`config.mk`:
```
export PLATFORM = ihp-sg13g2
export DESIGN_NAME = stream_sample_buffer_flat
export DESIGN_NICKNAME = d
export VERILOG_FILES = /design/src/rtl/stream_buf_pkg.sv /design/src/rtl/axi_if.sv /design/src/rtl/axi_stream_slave.sv /design/src/rtl/sample_ring_ctrl.sv /design/src/rtl/stream_sample_buffer.sv /design/src/flat_wrapper.sv
export SDC_FILE = /design/constraint.sdc
export NUM_CORES = 1
export LEC_CHECK = 0
export CORE_ASPECT_RATIO = 0.75
export CORE_MARGIN = 25
export CORE_UTILIZATION = 30
export DETAILED_ROUTE_END_ITERATION = 10
export DONT_BUFFER_PORTS = 1
export HOLD_SLACK_MARGIN = 0.02
export PLACE_DENSITY_LB_ADDON = 0.2
export SYNTH_ARGS = -nofsm -noshare
export SYNTH_HDL_FRONTEND = slang
export SYNTH_SLANG_ARGS = --single-unit
```
`constraint.sdc`:
```
create_clock -name clk -period 1.6 [get_ports clk]
set_input_delay 0.08 -clock clk [delete_from_list [all_inputs] [get_ports clk]]
set_output_delay 0.08 -clock clk [all_outputs]
set_load 0.02 [all_outputs]
```
`src/rtl/stream_buf_pkg.sv`:
```
// Shared types and sizing helpers for the multi-channel sample buffer.
// Channel status is carried as one packed struct per ring.
package stream_buf_pkg;

   localparam int CH_LSB     = 28;
   localparam int CH_FIELD_W = 4;
   localparam int MAX_CNT_W  = 16;

   typedef struct packed {
      logic [MAX_CNT_W-1:0] level;
      logic                 full;
      logic                 empty;
      logic                 overflow;
   } ch_status_t;

   function automatic int ch_w(input int num_ch);
      return (num_ch > 1) ? $clog2(num_ch) : 1;
   endfunction

   function automatic int cnt_w(input int depth);
      return $clog2(depth + 1);
   endfunction

endpackage

```
`src/rtl/axi_if.sv`:
```
// AXI-stream control bus carrying 32-bit beats tagged with an 8-bit stream ID.
interface axi_if;

   logic        tvalid;
   logic        tready;
   logic        tlast;
   logic [31:0] tdata;
   logic [7:0]  tid;

   modport slave  (input tvalid, tlast, tdata, tid, output tready);
   modport master (output tvalid, tlast, tdata, tid, input tready);

endinterface

```
`src/rtl/axi_stream_slave.sv`:
```
// Frame tracker for the control stream: flags beats of well-formed frames
// addressed to ID_VALID; short or runt frames never select their last beat.
module axi_stream_slave #(
   parameter int         FRAME_SIZE = 4,
   parameter logic [7:0] ID_VALID   = 8'h00
) (
   input  logic        clk,
   input  logic        rst,
   axi_if.slave        axi,
   output logic [31:0] rx_data,
   output logic        select
);

   localparam int BEAT_W = (FRAME_SIZE > 1) ? $clog2(FRAME_SIZE) : 1;

   logic [BEAT_W-1:0] r_beat;
   logic              w_hs;
   logic              w_last_beat;

   assign axi.tready  = 1'b1;
   assign w_hs        = axi.tvalid && axi.tready;
   assign w_last_beat = (r_beat == BEAT_W'(FRAME_SIZE - 1));

   always_ff @(posedge clk) begin
      if (rst) begin
         r_beat <= '0;
      end else if (w_hs) begin
         r_beat <= (axi.tlast || w_last_beat) ? '0 : r_beat + 1'b1;
      end
   end

   // tlast must coincide with the expected final beat, so a frame cut by reset is rejected.
   assign select  = w_hs && (axi.tid == ID_VALID) && (axi.tlast == w_last_beat);
   assign rx_data = axi.tdata;

endmodule

```
`src/rtl/sample_ring_ctrl.sv`:
```
// Pointer, level and flag bookkeeping for one channel's circular buffer.
// The owning block stores the data; this ring only says where and when.
module sample_ring_ctrl
   import stream_buf_pkg::*;
#(
   parameter  int DEPTH     = 32,
   parameter  bit OVERWRITE = 1'b1,
   localparam int PTR_W     = $clog2(DEPTH),
   localparam int CNT_W     = cnt_w(DEPTH)
) (
   input  logic             clk,
   input  logic             rst,
   input  logic             i_wr,
   input  logic             i_rd,
   input  logic             i_clr,
   output logic             o_wr_store,
   output logic             o_rd_fire,
   output logic [PTR_W-1:0] o_wr_ptr,
   output logic [PTR_W-1:0] o_rd_ptr,
   output ch_status_t       o_status
);

   logic [PTR_W-1:0] r_wr_ptr, r_rd_ptr;
   logic [CNT_W-1:0] r_level;
   logic             r_full, r_empty, r_ovf;
   logic             w_rd_fire, w_wr_store, w_lost, w_rd_adv;
   logic [CNT_W-1:0] w_level_nxt;

   function automatic logic [PTR_W-1:0] next_ptr(input logic [PTR_W-1:0] p);
      return (p == PTR_W'(DEPTH - 1)) ? '0 : p + 1'b1;
   endfunction

   // A same-cycle read frees a slot first, so a write into a full ring is never lost then.
   assign w_rd_fire  = i_rd && !r_empty;
   assign w_wr_store = i_wr && (!r_full || w_rd_fire || OVERWRITE);
   assign w_lost     = i_wr && r_full && !w_rd_fire;
   assign w_rd_adv   = w_rd_fire || (w_wr_store && r_full);

   always_comb begin
      // NOTE: default first so every path assigns w_level_nxt and no latch is inferred.
      w_level_nxt = r_level;
      if (w_wr_store && !w_rd_adv)      w_level_nxt = r_level + 1'b1;
      else if (w_rd_adv && !w_wr_store) w_level_nxt = r_level - 1'b1;
   end

   // NOTE: non-blocking assignments keep every register sampling pre-edge values.
   always_ff @(posedge clk) begin
      if (rst) begin
         r_wr_ptr <= '0;
         r_rd_ptr <= '0;
         r_level  <= '0;
         r_full   <= 1'b0;
         r_empty  <= 1'b1;
         r_ovf    <= 1'b0;
      end else begin
         if (w_wr_store) r_wr_ptr <= next_ptr(r_wr_ptr);
         if (w_rd_adv)   r_rd_ptr <= next_ptr(r_rd_ptr);
         r_level <= w_level_nxt;
         r_full  <= (w_level_nxt == CNT_W'(DEPTH));
         r_empty <= (w_level_nxt == '0);
         if (w_lost)     r_ovf <= 1'b1;
         else if (i_clr) r_ovf <= 1'b0;
      end
   end

   assign o_wr_store = w_wr_store;
   assign o_rd_fire  = w_rd_fire;
   assign o_wr_ptr   = r_wr_ptr;
   assign o_rd_ptr   = r_rd_ptr;
   assign o_status   = '{level: MAX_CNT_W'(r_level), full: r_full,
                         empty: r_empty, overflow: r_ovf};

endmodule

```
`src/rtl/stream_sample_buffer.sv`:
```
// Multi-channel sample store fed by the control stream: one tagged sample per
// frame into a per-channel ring, drained through a one-cycle-latency read port.
module stream_sample_buffer
   import stream_buf_pkg::*;
#(
   parameter  logic [7:0] COMPONENT_ID = 8'h7A,
   parameter  int         DATA_WIDTH   = 16,
   parameter  int         DEPTH        = 32,
   parameter  int         NUM_CH       = 2,
   parameter  bit         OVERWRITE    = 1'b1,
   localparam int         CH_W         = ch_w(NUM_CH),
   localparam int         CNT_W        = cnt_w(DEPTH)
) (
   input  logic                         clk,
   input  logic                         rst,
   axi_if.slave                         axi,
   input  logic                         rd_en,
   input  logic [CH_W-1:0]              rd_ch,
   output logic [DATA_WIDTH-1:0]        rd_data,
   output logic                         rd_valid,
   output logic [NUM_CH-1:0][CNT_W-1:0] level,
   output logic [NUM_CH-1:0]            empty,
   output logic [NUM_CH-1:0]            full,
   output logic [NUM_CH-1:0]            overflow,
   output logic                         bad_ch,
   input  logic                         clr_err
);

   localparam int PTR_W  = $clog2(DEPTH);
   localparam int ADDR_W = $clog2(NUM_CH * DEPTH);

   logic [31:0]                   w_rx_data;
   logic                          w_select, w_wr, w_ch_ok;
   logic [CH_FIELD_W-1:0]         w_wr_ch;
   logic [DATA_WIDTH-1:0]         w_sample;
   logic [NUM_CH-1:0]             w_wr_store, w_rd_fire;
   logic [NUM_CH-1:0][PTR_W-1:0]  w_wr_ptr, w_rd_ptr;
   ch_status_t                    w_status [NUM_CH];
   logic [ADDR_W-1:0]             w_wr_addr, w_rd_addr;
   logic [DATA_WIDTH-1:0]         r_mem [NUM_CH*DEPTH];

   axi_stream_slave #(.FRAME_SIZE(4), .ID_VALID(COMPONENT_ID)) u_rx (
      .clk     (clk),
      .rst     (rst),
      .axi     (axi),
      .rx_data (w_rx_data),
      .select  (w_select)
   );

   assign w_wr     = w_select && axi.tlast;
   assign w_wr_ch  = w_rx_data[CH_LSB +: CH_FIELD_W];
   assign w_ch_ok  = int'(w_wr_ch) < NUM_CH;
   assign w_sample = w_rx_data[DATA_WIDTH-1:0];

   for (genvar g = 0; g < NUM_CH; g++) begin : g_ch
      sample_ring_ctrl #(.DEPTH(DEPTH), .OVERWRITE(OVERWRITE)) u_ring (
         .clk        (clk),
         .rst        (rst),
         .i_wr       (w_wr && w_ch_ok && (w_wr_ch == CH_FIELD_W'(g))),
         .i_rd       (rd_en && (rd_ch == CH_W'(g))),
         .i_clr      (clr_err),
         .o_wr_store (w_wr_store[g]),
         .o_rd_fire  (w_rd_fire[g]),
         .o_wr_ptr   (w_wr_ptr[g]),
         .o_rd_ptr   (w_rd_ptr[g]),
         .o_status   (w_status[g])
      );
      assign level[g]    = w_status[g].level[CNT_W-1:0];
      assign full[g]     = w_status[g].full;
      assign empty[g]    = w_status[g].empty;
      assign overflow[g] = w_status[g].overflow;
   end

   always_comb begin
      w_wr_addr = '0;
      w_rd_addr = '0;
      for (int c = 0; c < NUM_CH; c++) begin
         if (w_wr_store[c]) w_wr_addr = ADDR_W'(c * DEPTH + int'(w_wr_ptr[c]));
         if (w_rd_fire[c])  w_rd_addr = ADDR_W'(c * DEPTH + int'(w_rd_ptr[c]));
      end
   end

   // NOTE: sample memory has no reset; the levels alone decide which words are live.
   always_ff @(posedge clk) begin
      if (|w_wr_store) r_mem[w_wr_addr] <= w_sample;
   end

   always_ff @(posedge clk) begin
      if (rst) begin
         rd_valid <= 1'b0;
         rd_data  <= '0;
         bad_ch   <= 1'b0;
      end else begin
         rd_valid <= |w_rd_fire;
         if (|w_rd_fire) rd_data <= r_mem[w_rd_addr];
         if (w_wr && !w_ch_ok) bad_ch <= 1'b1;
         else if (clr_err)     bad_ch <= 1'b0;
      end
   end

endmodule

```
`src/flat_wrapper.sv`:
```
// flat-port wrapper written by rule: the top's interface ports become plain ports
module stream_sample_buffer_flat import stream_buf_pkg::*;
#(
   parameter  logic [7:0] COMPONENT_ID = 8'h7A,
   parameter  int         DATA_WIDTH   = 16,
   parameter  int         DEPTH        = 32,
   parameter  int         NUM_CH       = 2,
   parameter  bit         OVERWRITE    = 1'b1,
   localparam int         CH_W         = ch_w(NUM_CH),
   localparam int         CNT_W        = cnt_w(DEPTH)
)
  (clk, rst, rd_en, rd_ch, rd_data, rd_valid, level, empty, full, overflow, bad_ch, clr_err, axi_tvalid, axi_tlast, axi_tdata, axi_tid, axi_tready);
  axi_if axi_i ();
  input  logic clk;
  input  logic rst;
  input  logic rd_en;
  input  logic [CH_W-1:0] rd_ch;
  output logic [DATA_WIDTH-1:0] rd_data;
  output logic rd_valid;
  output logic [NUM_CH-1:0][CNT_W-1:0] level;
  output logic [NUM_CH-1:0] empty;
  output logic [NUM_CH-1:0] full;
  output logic [NUM_CH-1:0] overflow;
  output logic bad_ch;
  input  logic clr_err;
  input wire logic [$bits(axi_i.tvalid)-1:0] axi_tvalid;
  input wire logic [$bits(axi_i.tlast)-1:0] axi_tlast;
  input wire logic [$bits(axi_i.tdata)-1:0] axi_tdata;
  input wire logic [$bits(axi_i.tid)-1:0] axi_tid;
  output wire logic [$bits(axi_i.tready)-1:0] axi_tready;
  assign axi_i.tvalid = axi_tvalid;
  assign axi_i.tlast = axi_tlast;
  assign axi_i.tdata = axi_tdata;
  assign axi_i.tid = axi_tid;
  assign axi_tready = axi_i.tready;
  stream_sample_buffer #(.COMPONENT_ID(COMPONENT_ID), .DATA_WIDTH(DATA_WIDTH), .DEPTH(DEPTH), .NUM_CH(NUM_CH), .OVERWRITE(OVERWRITE)) u_core (.clk(clk), .rst(rst), .axi(axi_i), .rd_en(rd_en), .rd_ch(rd_ch), .rd_data(rd_data), .rd_valid(rd_valid), .level(level), .empty(empty), .full(full), .overflow(overflow), .bad_ch(bad_ch), .clr_err(clr_err));
endmodule
```
==> qor.yml, run 1 <==
clkPwrFrac: 0.411
switchingPower_mw: 10.1
cts_tree: "built"
pwr-share-seq: 0.569
ys_warn_count: 1
drv_fanout: 14
start_util: 0.302
path_class: "flop to flop"
synth.distinct_cells: 37
vdd_drop_max_mv: 12.5
synthXorXnorAreaFrac: 0.00428
sw_frac_of_total: 0.156
syn_area_um2: 94900
fin_crit_sh: 1.17
die_y_um: 537
syn_area_per_cell_um2: 25.8
crit_arrival_ns: 2.19
num_vias: 31600
place.gp.congestion: 0.481
cts_num_sinks: 1082
htree_levels: 5
max_freq_mhz: 536
taps: 0
grt_usage: 0.0741
critPathLaunchType: "flop"
initialDrtViolationCount: 1183
fin_util: 0.390
final-hold-violation-count: 0
synth.ff_latch_count: 1082
synth_top_area_frac: 0.558
hp-class: "input port to flop"
coreArea_um2: 314000
placed_area_um2: 106000
drv_slew: 0
boundaryPins: 84
nNetsFinal: 5423
powerDensity_nw_per_um2: 530
grt_max_degree: 65
crit_path_end_kind: "flop"
die_x_um: 700
row_count: 128
place.port_buffers: 0
ctsRootBufferMaster: "buf_16"
yosys-top-cells-area: "dfrbpq_1, mux2_1, mux4_1"
cts_made_buffers: 185
seq_area_frac_synth: 0.558
ant_nets: 0
rsz0062_at_grt: "true"
synth_compound_area_frac: 0.0210
maxCapViolCount: 0
status: "finished, violations left"
clockBufferDepth: 4
syn_to_final_growth_pct: 28.8
drive_above_1_share: 0.161
dieArea_um2: 376000
yosys.area.top_type: "dfrbpq_1"
fin_worst_skew_ns: 0.0218
p_comb_frac: 0.020
setup_slack_ns: -0.265
wl_per_cell_um: 42.4
synth_simple_gate_area_frac: 0.0500
worst_slew_pin_slew_ns: 0.687
fillCellCount: 18500
viasPerCell: 5.86
leakage_nw: 13000
drt_drc_violations_left: 0
min_period_ns: 1.86
synth_mux_area_frac: 0.301
grt_pass1_vias: 34900
firstDrtPassIters: 4
path_max_fanout: 8
grt_pass1_wl_mm: 308
synth_comb_area_leader: "multiplexers"
grt_antenna_before_repair: 7
clk_pin_slew_ns: 0.03
required_ns: 1.92
syn_inst: 3674
internal_power_mw: 54.7
grt-ovfl-total: 0
routed_wl_mm: 229
clk_latency_ns: 0.44
relSlewSlack: 0.726
hpwl_mm: 154
setup_violations: 1052
violations: "max-fanout violations, negative setup slack"
design_area_um2: 122000
==> per-stage QoR <==
stage	hold WS (ns)	setup slack [ns]	std cells	total power, mW	setup TNS (ns)
finish	0.109	-0.265	5388	64.8	-153.96
global route	0.0800	-0.375	5388	66.3	-296.37
CTS	-0.323	-0.289	5245	64.6	-170.65
detailed placement	0.176	-0.390	4947	37.8	-194.83
global placement	0.179	-0.453	4947	37.8	-175.67
floorplan	0.229	0.0509	4756	37.8	0
==> flip-flops by register name (all words and copies together) (netlist names), 10 cells and up <==
name,flops
u_core.r_mem,1024
u_core.rd_data,16
u_core.g_ch.u_ring.r_level,12
u_core.g_ch.u_ring.o_rd_ptr,10
u_core.g_ch.u_ring.o_wr_ptr,10
==> cell type report <==
cell class	count	area [µm²]	area share
diodes	5	27.2	0.000222
clock buffers	194	8800	0.0719
inverters	16	90.7	0.000742
multi-input cells	2125	36000	0.294
flip-flops and latches	1082	53000	0.433
tie cells	1083	7860	0.0643
repair buffers	883	16500	0.135
==> per-layer routing <==
layer / GRT usage / vias up / wire length (µm)
Metal1: - / 16600 / -
Metal2: 0.146 / 14600 / 103000
Metal3: 0.147 / 264 / 122000
Metal4: 0.00152 / 20 / 2580
Metal5: 0.00106 / - / 926
==> critical path, stage by stage (launching register included) <==
cell	delay, ns
dfrbpq_1	0.17
nor2b_2	0.09
a22oi_1	0.14
buf_8	0.15
buf_16	0.09
buf_8	0.10
buf_4	0.14
mux4_1	0.26
a22oi_1	0.31
nand3_1	0.17
and4_1	0.11
==> path summary, 6_finish.rpt <==
check	cells after the start	start	slack, ns	end
setup / recovery	10	u_core.g_ch[0].u_ring.o_rd_ptr[2]$_SDFFE_PP0P_	-0.26	u_core.rd_data[9]$_SDFFE_PP0P_
hold / removal	4	rd_en	0.11	u_core.rd_valid$_SDFF_PP0_
setup reg to reg	10	u_core.g_ch[0].u_ring.o_rd_ptr[2]$_SDFFE_PP0P_	-0.26	u_core.rd_data[9]$_SDFFE_PP0P_
hold reg to reg	1	u_core.r_mem[63][6]$_DFFE_PP_	0.31	u_core.r_mem[63][6]$_DFFE_PP_
==> synth_stat cells <==
master       n
nand2_2      2
a221oi_1    50
nor2_2       9
nand2b_1    56
nand4_1     42
nor4_1       8
or4_1       16
buf_8       85
dfrbpq_1  1082
mux2_1    1235
o21ai_1     45
nor4_2       3
tiehi        1
nor2b_1     12
nand3b_1     5
nor2_1     173
xnor2_1     11
and4_1      19
and3_1       4
nand3_1     54
mux4_1     162
a21o_1       6
or3_1        1
buf_4      108
nor3_1      11
xor2_1      17
buf_1      182
inv_2        1
buf_2       60
nor3_2       2
nand2_1     53
or2_1       17
a21oi_1     13
inv_1       15
buf_16      15
and2_1      38
a22oi_1     61
==> power groups by stage <==
stage	registers, mW	clock network, mW	logic, mW
3_3_place_gp	37.2	0	0.650
6_report	36.9	26.7	1.29
2_1_floorplan	37.1	0	0.725
3_5_place_dp	37.2	0	0.647
5_1_grt	36.9	27.9	1.47
4_1_cts	36.9	26.9	0.848
==> placed cells by master, fill, tap and decap left out, types with 5 or more instances in the layout <==
cell type	n
nand2_1	45
nor4_1	8
a221oi_1	50
dlygate4sd3_1	31
buf_2	110
a22oi_1	61
mux2_2	5
and4_1	19
xor2_1	17
buf_16	315
dfrbpq_1	1078
o21ai_1	45
and2_1	35
buf_4	59
tiehi	1083
nor2_2	45
nand2_2	10
nand3_1	54
or4_1	16
or2_2	8
mux4_1	162
buf_8	283
or2_1	9
nand4_1	42
nor3_1	9
a21oi_1	11
xnor2_1	11
nand2b_1	52
nor2b_2	6
nor2_1	137
inv_1	14
nand3b_1	5
buf_1	279
antennanp	5
mux2_1	1230
a21o_1	5
nor2b_1	6
==> timing repair <==
item                       in CTS  in global routing
pin swaps                      84                 95
hold endpoints to repair     1018                603
hold buffers                   20                 22
setup endpoints to repair    1046               1072
resized for setup             291                201
setup buffers                  89                 67
==> cell families after synthesis <==
kind of cell / Yosys count
muxes: 1397
DFF: 1082
and+or+nand+nor: 525
buffers and inverters: 466
AOI/OAI and AO/OA: 175
xor gates and xnor gates: 28
other: 1
No activity file was read; power rests on OpenSTA's default activity.
==> run 2: changes to the inputs <==
Settings changed: SYNTH_HIERARCHICAL set to 1.
==> run 2 against run 1 <==
Effect of this change: the flow still finishes with violations (max-fanout violations, negative setup slack); core utilization is essentially flat; global-route usage fell by 0.26 points; critical path depth rose by 10; sequential power is essentially flat; area after synthesis fell by 0.70%; die area down 0.64%; via count increased by 0.63%; sequential cell count unchanged; worst hold slack worse by 0.031 ns; critical path type unchanged; largest cell class unchanged.
==> qor.yml, run 2 <==
top_register: "u_core/r_mem"
largest_reg_flops: 1024  # unchanged
path_class: "flop to flop"
fin_util: 0.390  # +0.000460
syn_area_per_cell_um2: 25.1  # -2.7%
vdd_drop_max_mv: 19.7  # +58%
crit_path_end_kind: "flop"
grt_usage: 0.0715  # -0.00257
drt_drc_violations_left: 0  # unchanged
setup_violations: 1066  # +1.3%
min_period_ns: 2.16  # +0.294 ns
clk_latency_ns: 0.45  # about the same
relSlewSlack: 0.685  # -0.0406
place.gp.congestion: 0.474  # -1.4%
coreArea_um2: 313000  # -0.37%
firstDrtPassIters: 5  # +1
drv_fanout: 19  # +5
crit_arrival_ns: 2.47  # +0.28 ns
ant_nets: 0  # unchanged
ctsRootBufferMaster: "buf_16"
boundaryPins: 84  # unchanged
status: "finished, violations left"
routed_wl_mm: 221  # -3.4%
worst_slew_pin_slew_ns: 0.789  # +0.102 ns
reg2reg_depth: 20  # +10
grt_pass1_wl_mm: 297  # -3.5%
drv_slew: 0  # unchanged
critPathLaunchType: "flop"
final-hold-violation-count: 0  # unchanged
fin_worst_skew_ns: 0.0367  # +0.0148 ns
grt_max_degree: 65  # unchanged
top_regs: "u_core/r_mem (1024), u_core/rd_data (16), u_core/g_ch.u_ring/r_level (12)"
die_x_um: 697  # -0.32%
fin_crit_sh: 1.35  # +0.184
grt_antenna_before_repair: 7  # unchanged
tns_ns: -469.85  # -315.89 ns
hpwl_mm: 145  # -5.7%
nNetsFinal: 5547  # +2.3%
syn_area_um2: 94300  # -0.70%
ys_warn_count: 7  # +6
dieArea_um2: 373000  # -0.64%
leakage_nw: 12900  # -0.63%
setup_slack_ns: -0.558  # -0.294 ns
start_util: 0.301  # -0.000995
viasPerCell: 5.75  # -1.8%
final_cell_mix: "mux2_1, tiehi, dfrbpq_1, buf_16, buf_1"
maxCapViolCount: 0  # unchanged
initialDrtViolationCount: 1241  # +4.9%
place_worst_setup_slack_ns: -1.02  # -0.629 ns
rsz0062_at_grt: "true"
violations: "max-fanout violations, negative setup slack"
max_freq_mhz: 463  # -14%
clk_pin_slew_ns: 0.03  # about the same
min_path_cells: 6  # +2
fillCellCount: 18500  # +0.076%
layout_commonest_cell: "mux2_1"
syn_inst: 3751  # +2.1%
grt_pass1_vias: 34800  # -0.27%
grt-ovfl-total: 0  # unchanged
required_ns: 1.91  # about the same
power_mw: 64.6  # -0.36%
htree_levels: 5  # unchanged
hp-class: "input port to flop"
cts_num_sinks: 1082  # unchanged
powerDensity_nw_per_um2: 529  # -0.11%
cts_made_buffers: 185  # unchanged
design_area_um2: 122000  # -0.25%
place.port_buffers: 0  # unchanged
path_max_fanout: 7  # -1
num_vias: 31800  # +0.63%
die_y_um: 535  # -0.32%
drive_above_1_share: 0.163  # +0.00202
wl_per_cell_um: 40.0  # -5.7%
placed_area_um2: 107000  # +0.60%
clockBufferDepth: 4  # unchanged
cts_tree: "built"
taps: 0  # unchanged
row_count: 128  # unchanged
syn_to_final_growth_pct: 29.4
==> run 2: final cells by class <==
class | instances | area (µm²) | area share
Sequential cell | 1082 | 53000 | 0.434
Inverter | 39 | 236 | 0.00193
Clock buffer | 194 | 8800 | 0.0721
Tie cell | 1083 | 7860 | 0.0644
Timing Repair Buffer | 930 | 16500 | 0.135
Multi-Input combinational cell | 2179 | 35500 | 0.291
Antenna cell | 12 | 65.3 | 0.000535
==> run 2: path summary, 6_finish.rpt <==
| check | start | to | slack (ns) |
|---|---|---|---|
| worst min-delay path | axi_tlast | u_core/g_ch[0].u_ring/o_wr_ptr[0]$_SDFFE_PP0P_ | 0.08 |
| worst max-delay path | u_core/u_rx/r_beat[1]$_SDFFE_PP0P_ | u_core/r_mem[32][1]$_DFFE_PP_ | -0.56 |
| worst min register to register | u_core/r_mem[38][1]$_DFFE_PP_ | u_core/r_mem[38][1]$_DFFE_PP_ | 0.31 |
| worst max register to register | u_core/u_rx/r_beat[1]$_SDFFE_PP0P_ | u_core/r_mem[32][1]$_DFFE_PP_ | -0.56 |
==> run 2: metrics by stage <==
stage / hold WS (ns) / cells
5_1_grt: -0.00475 / 5514
2_1_floorplan: 0.136 / 4830
4_1_cts: -0.350 / 5341
3_5_place_dp: 0.165 / 5083
6_report: 0.0779 / 5519
3_3_place_gp: 0.164 / 5081
==> run 2: worst max-delay path: stages (launching register included) <==
cell and delay, ns:
dfrbpq_2 0.19, nand2_2 0.05, xnor2_1 0.11, nor4_2 0.12, nand3_1 0.10, buf_4 0.12, buf_2 0.08, nor2_2 0.09
nor2b_2 0.06, a22oi_1 0.07, buf_2 0.13, buf_1 0.09, nand3_1 0.09, buf_4 0.12, buf_8 0.08, buf_8 0.08
nor2b_2 0.06, buf_8 0.10, buf_8 0.07, buf_16 0.07, mux2_1 0.15
==> run 2: layer usage <==
layer   GRT usage  wire length [µm]
Metal5          0                50
Metal4   0.000251              1760
Metal3      0.137            113000
Metal2      0.150            106000
==> run 2: power by group <==
part           switching [mW]  internal, mW
logic                   0.947         0.303
clock network            8.93          17.6
registers              0.0424          36.7
total                    9.92          54.6
==> run 2: timing repair <==
item | in CTS | in global routing
gates resized for setup | 207 | 142
hold buffers | 19 | 29
pin swaps | 35 | 53
setup endpoints to repair | 1077 | 1075
setup buffers | 47 | 78
hold endpoints to repair | 1047 | 618
==> run 3: changes to the inputs <==
Settings changed: CORE_UTILIZATION 30 to 36, CTS_CLUSTER_DIAMETER set to 200.
==> run 3 against run 2 <==
Effect of this change: the flow still finishes with violations (max-fanout violations, negative setup slack); core utilization increased by 7.6 points; non-clock buffer count up 26; setup slack worse by 0.038 ns; die area down 15%; sequential share of layout area is 0.53 points higher; first-iteration DRC count shrank 5.5%; largest power group unchanged; routed wire length shrank 4.2%; design area fell by 1.2%; critical path depth shrank 3; global-route usage up 0.75 points; worst hold slack better by 0.012 ns.
==> qor.yml, run 3 (synthesized netlist as in run 2, its figures left out) <==
status: "finished, violations left"
violations: "max-fanout violations, negative setup slack"
final-hold-violation-count: 0  # unchanged
num_vias: 32100  # +1.0%
placed_area_um2: 107000  # -0.47%
fillCellCount: 14300  # -23%
metal2_length_mm: 100  # -5.2%
worst_slew_pin_slew_ns: 0.686  # -0.102 ns
drv_slew: 0  # unchanged
initialDrtViolationCount: 1173  # -5.5%
drv_fanout: 12  # -7
boundaryPins: 84  # unchanged
htree_levels: 5  # unchanged
cts_made_buffers: 185  # unchanged
place.gp.congestion: 0.444  # -6.5%
coreArea_um2: 259000  # -17%
grt_max_degree: 65  # unchanged
vdd_drop_max_mv: 9.01  # -54%
fin_worst_skew_ns: 0.0251  # -0.0116 ns
syn_to_final_growth_pct: 27.9
nNetsFinal: 5573  # +0.47%
max_freq_mhz: 455  # -1.7%
hpwl_mm: 137  # -5.7%
wl_metal4_mm: 2.53  # +44%
layout_commonest_cell: "mux2_1"
min_period_ns: 2.20  # +0.0380 ns
crit_chain: "nand2_2 > xnor2_1 > nor4_2 > nand3_1 > buf_4 > buf_8 > nor2_2 > buf_4 > a22oi_1 > buf_2 > buf_1 > nor3_2 > buf_2 > buf_8 > nand2_2 > buf_8 > mux2_1"
powerDensity_nw_per_um2: 535  # +1.1%
fin_crit_sh: 1.37  # +0.0238
reg2reg_slack_ns: -0.60  # -0.04 ns
crit_top_cell: "buf_8"
rsz0062_at_grt: "true"
path_max_fanout: 7  # unchanged
firstDrtPassIters: 4  # -1
dp.cells: 5075  # -0.16%
routed_wl_mm: 212  # -4.2%
crit_arrival_ns: 2.51  # +0.04 ns
setup_slack_ns: -0.596  # -0.0380 ns
cts_num_sinks: 1082  # unchanged
leakage_nw: 9610  # -26%
stdcell_count: 5534  # +0.27%
wl_per_cell_um: 38.3  # -4.5%
grt_pass1_vias: 34500  # -1.0%
grt_antenna_before_repair: 14  # +7
fin_util: 0.466  # +0.0756
grt_pass1_wl_mm: 283  # -4.9%
clk_pin_slew_ns: 0.02  # about the same
clockBufferDepth: 4  # unchanged
drt_drc_violations_left: 0  # unchanged
relSlewSlack: 0.726  # +0.0408
wl_metal3_mm: 109  # -4.2%
design_area_um2: 121000  # -1.2%
grt_usage: 0.0790  # +0.00748
maxCapViolCount: 0  # unchanged
critPathMaxStageDelay_ns: 0.18  # about the same
die_x_um: 641  # -8.1%
slowest_stage: "dfrbpq_2"
cts_tree: "built"
setup_violations: 1070  # +0.38%
critPathLaunchType: "flop"
grt-ovfl-total: 0  # unchanged
start_util: 0.364  # +0.0628
dieArea_um2: 316000  # -15%
required_ns: 1.91  # about the same
clk_latency_ns: 0.44  # about the same
top_register: "u_core/r_mem"
top_regs: "u_core/r_mem (1024), u_core/rd_data (16), u_core/g_ch.u_ring/r_level (12)"
ctsRootBufferMaster: "buf_16"
path_class: "flop to flop"
die_y_um: 493  # -7.9%
viasPerCell: 5.80  # +0.76%
place.port_buffers: 0  # unchanged
ant_nets: 0  # unchanged
hp-class: "input port to flop"
row_count: 116  # -9.4%
crit_path_end_kind: "flop"
final_cell_mix: "mux2_1, tiehi, dfrbpq_1, buf_1, buf_16"
largest_reg_flops: 1024  # unchanged
taps: 0  # unchanged
drive_above_1_share: 0.149  # -0.0134
-- run 3: metal layers --
layer | part of all wire | GRT usage | vias up
Metal4 | 0.012 | 0.000687 | 32
Metal3 | 0.51 | 0.152 | 353
Metal5 | 0.0013 | 0 | -
Metal2 | 0.47 | 0.163 | 14700
Metal1 | - | - | 17000
-- run 3: metrics by stage --
| step | TNS (ns) | setup slack (ns) | hold slack [ns] | power (mW) |
|---|---|---|---|---|
| 2_1_floorplan | -269.10 | -0.331 | 0.136 | 37.7 |
| 6_report | -522.15 | -0.596 | 0.0896 | 64.5 |
| 5_1_grt | -698.20 | -0.763 | 0.0588 | 65.9 |
| 3_3_place_gp | -734.86 | -0.882 | 0.158 | 37.6 |
| 3_5_place_dp | -687.27 | -0.838 | 0.162 | 37.6 |
| 4_1_cts | -539.78 | -0.617 | -0.295 | 64.3 |
-- run 3: final cells by class --
type / instances / area, µm² / share of cell area
multi-input cells: 2179 / 35500 / 0.295
tie cells: 1083 / 7860 / 0.0652
diodes: 1 / 5.44 / 0.0000452
flip-flops and latches: 1082 / 53000 / 0.440
clock buffers: 194 / 8800 / 0.0730
repair buffers: 956 / 15100 / 0.125
inverters: 39 / 234 / 0.00194
-- run 3: worst max-delay path: cells and delay by family, from the launching register on --
kind / cells / cell delay, ns
xor gates and xnor gates: 1 / 0.10
AOI/OAI and AO/OA: 1 / 0.12
and+or+nand+nor: 6 / 0.67
buffers and inverters: 8 / 0.86
muxes: 1 / 0.13
DFF: 1 / 0.18
-- run 3: repair_timing --
action | in CTS | in global routing
hold buffers | 26 | 15
setup buffers | 11 | 77
resized for setup | 47 | 236
endpoints found under the setup margin | 1073 | 1078
pin swaps | 11 | 62
endpoints found under the hold margin | 972 | 175
-- run 3: where the power goes --
group / switching, mW / internal, mW
Sequential: 0.0408 / 36.7
Clock: 8.85 / 17.6
Combinational: 0.944 / 0.299
Total: 9.83 / 54.6
-- run 3: final timing paths --
| check | from | endpoint | depth (start not counted) |
|---|---|---|---|
| worst max-delay path | u_core/u_rx/r_beat[1]$_SDFFE_PP0P_ | u_core/r_mem[37][0]$_DFFE_PP_ | 17 |
| worst min-delay path | axi_tdata[28] | u_core/g_ch[1].u_ring/o_wr_ptr[0]$_SDFFE_PP0P_ | 6 |
| worst max register to register | u_core/u_rx/r_beat[1]$_SDFFE_PP0P_ | u_core/r_mem[37][0]$_DFFE_PP_ | 17 |
| worst min register to register | u_core/r_mem[31][4]$_DFFE_PP_ | u_core/r_mem[31][4]$_DFFE_PP_ | 1 |
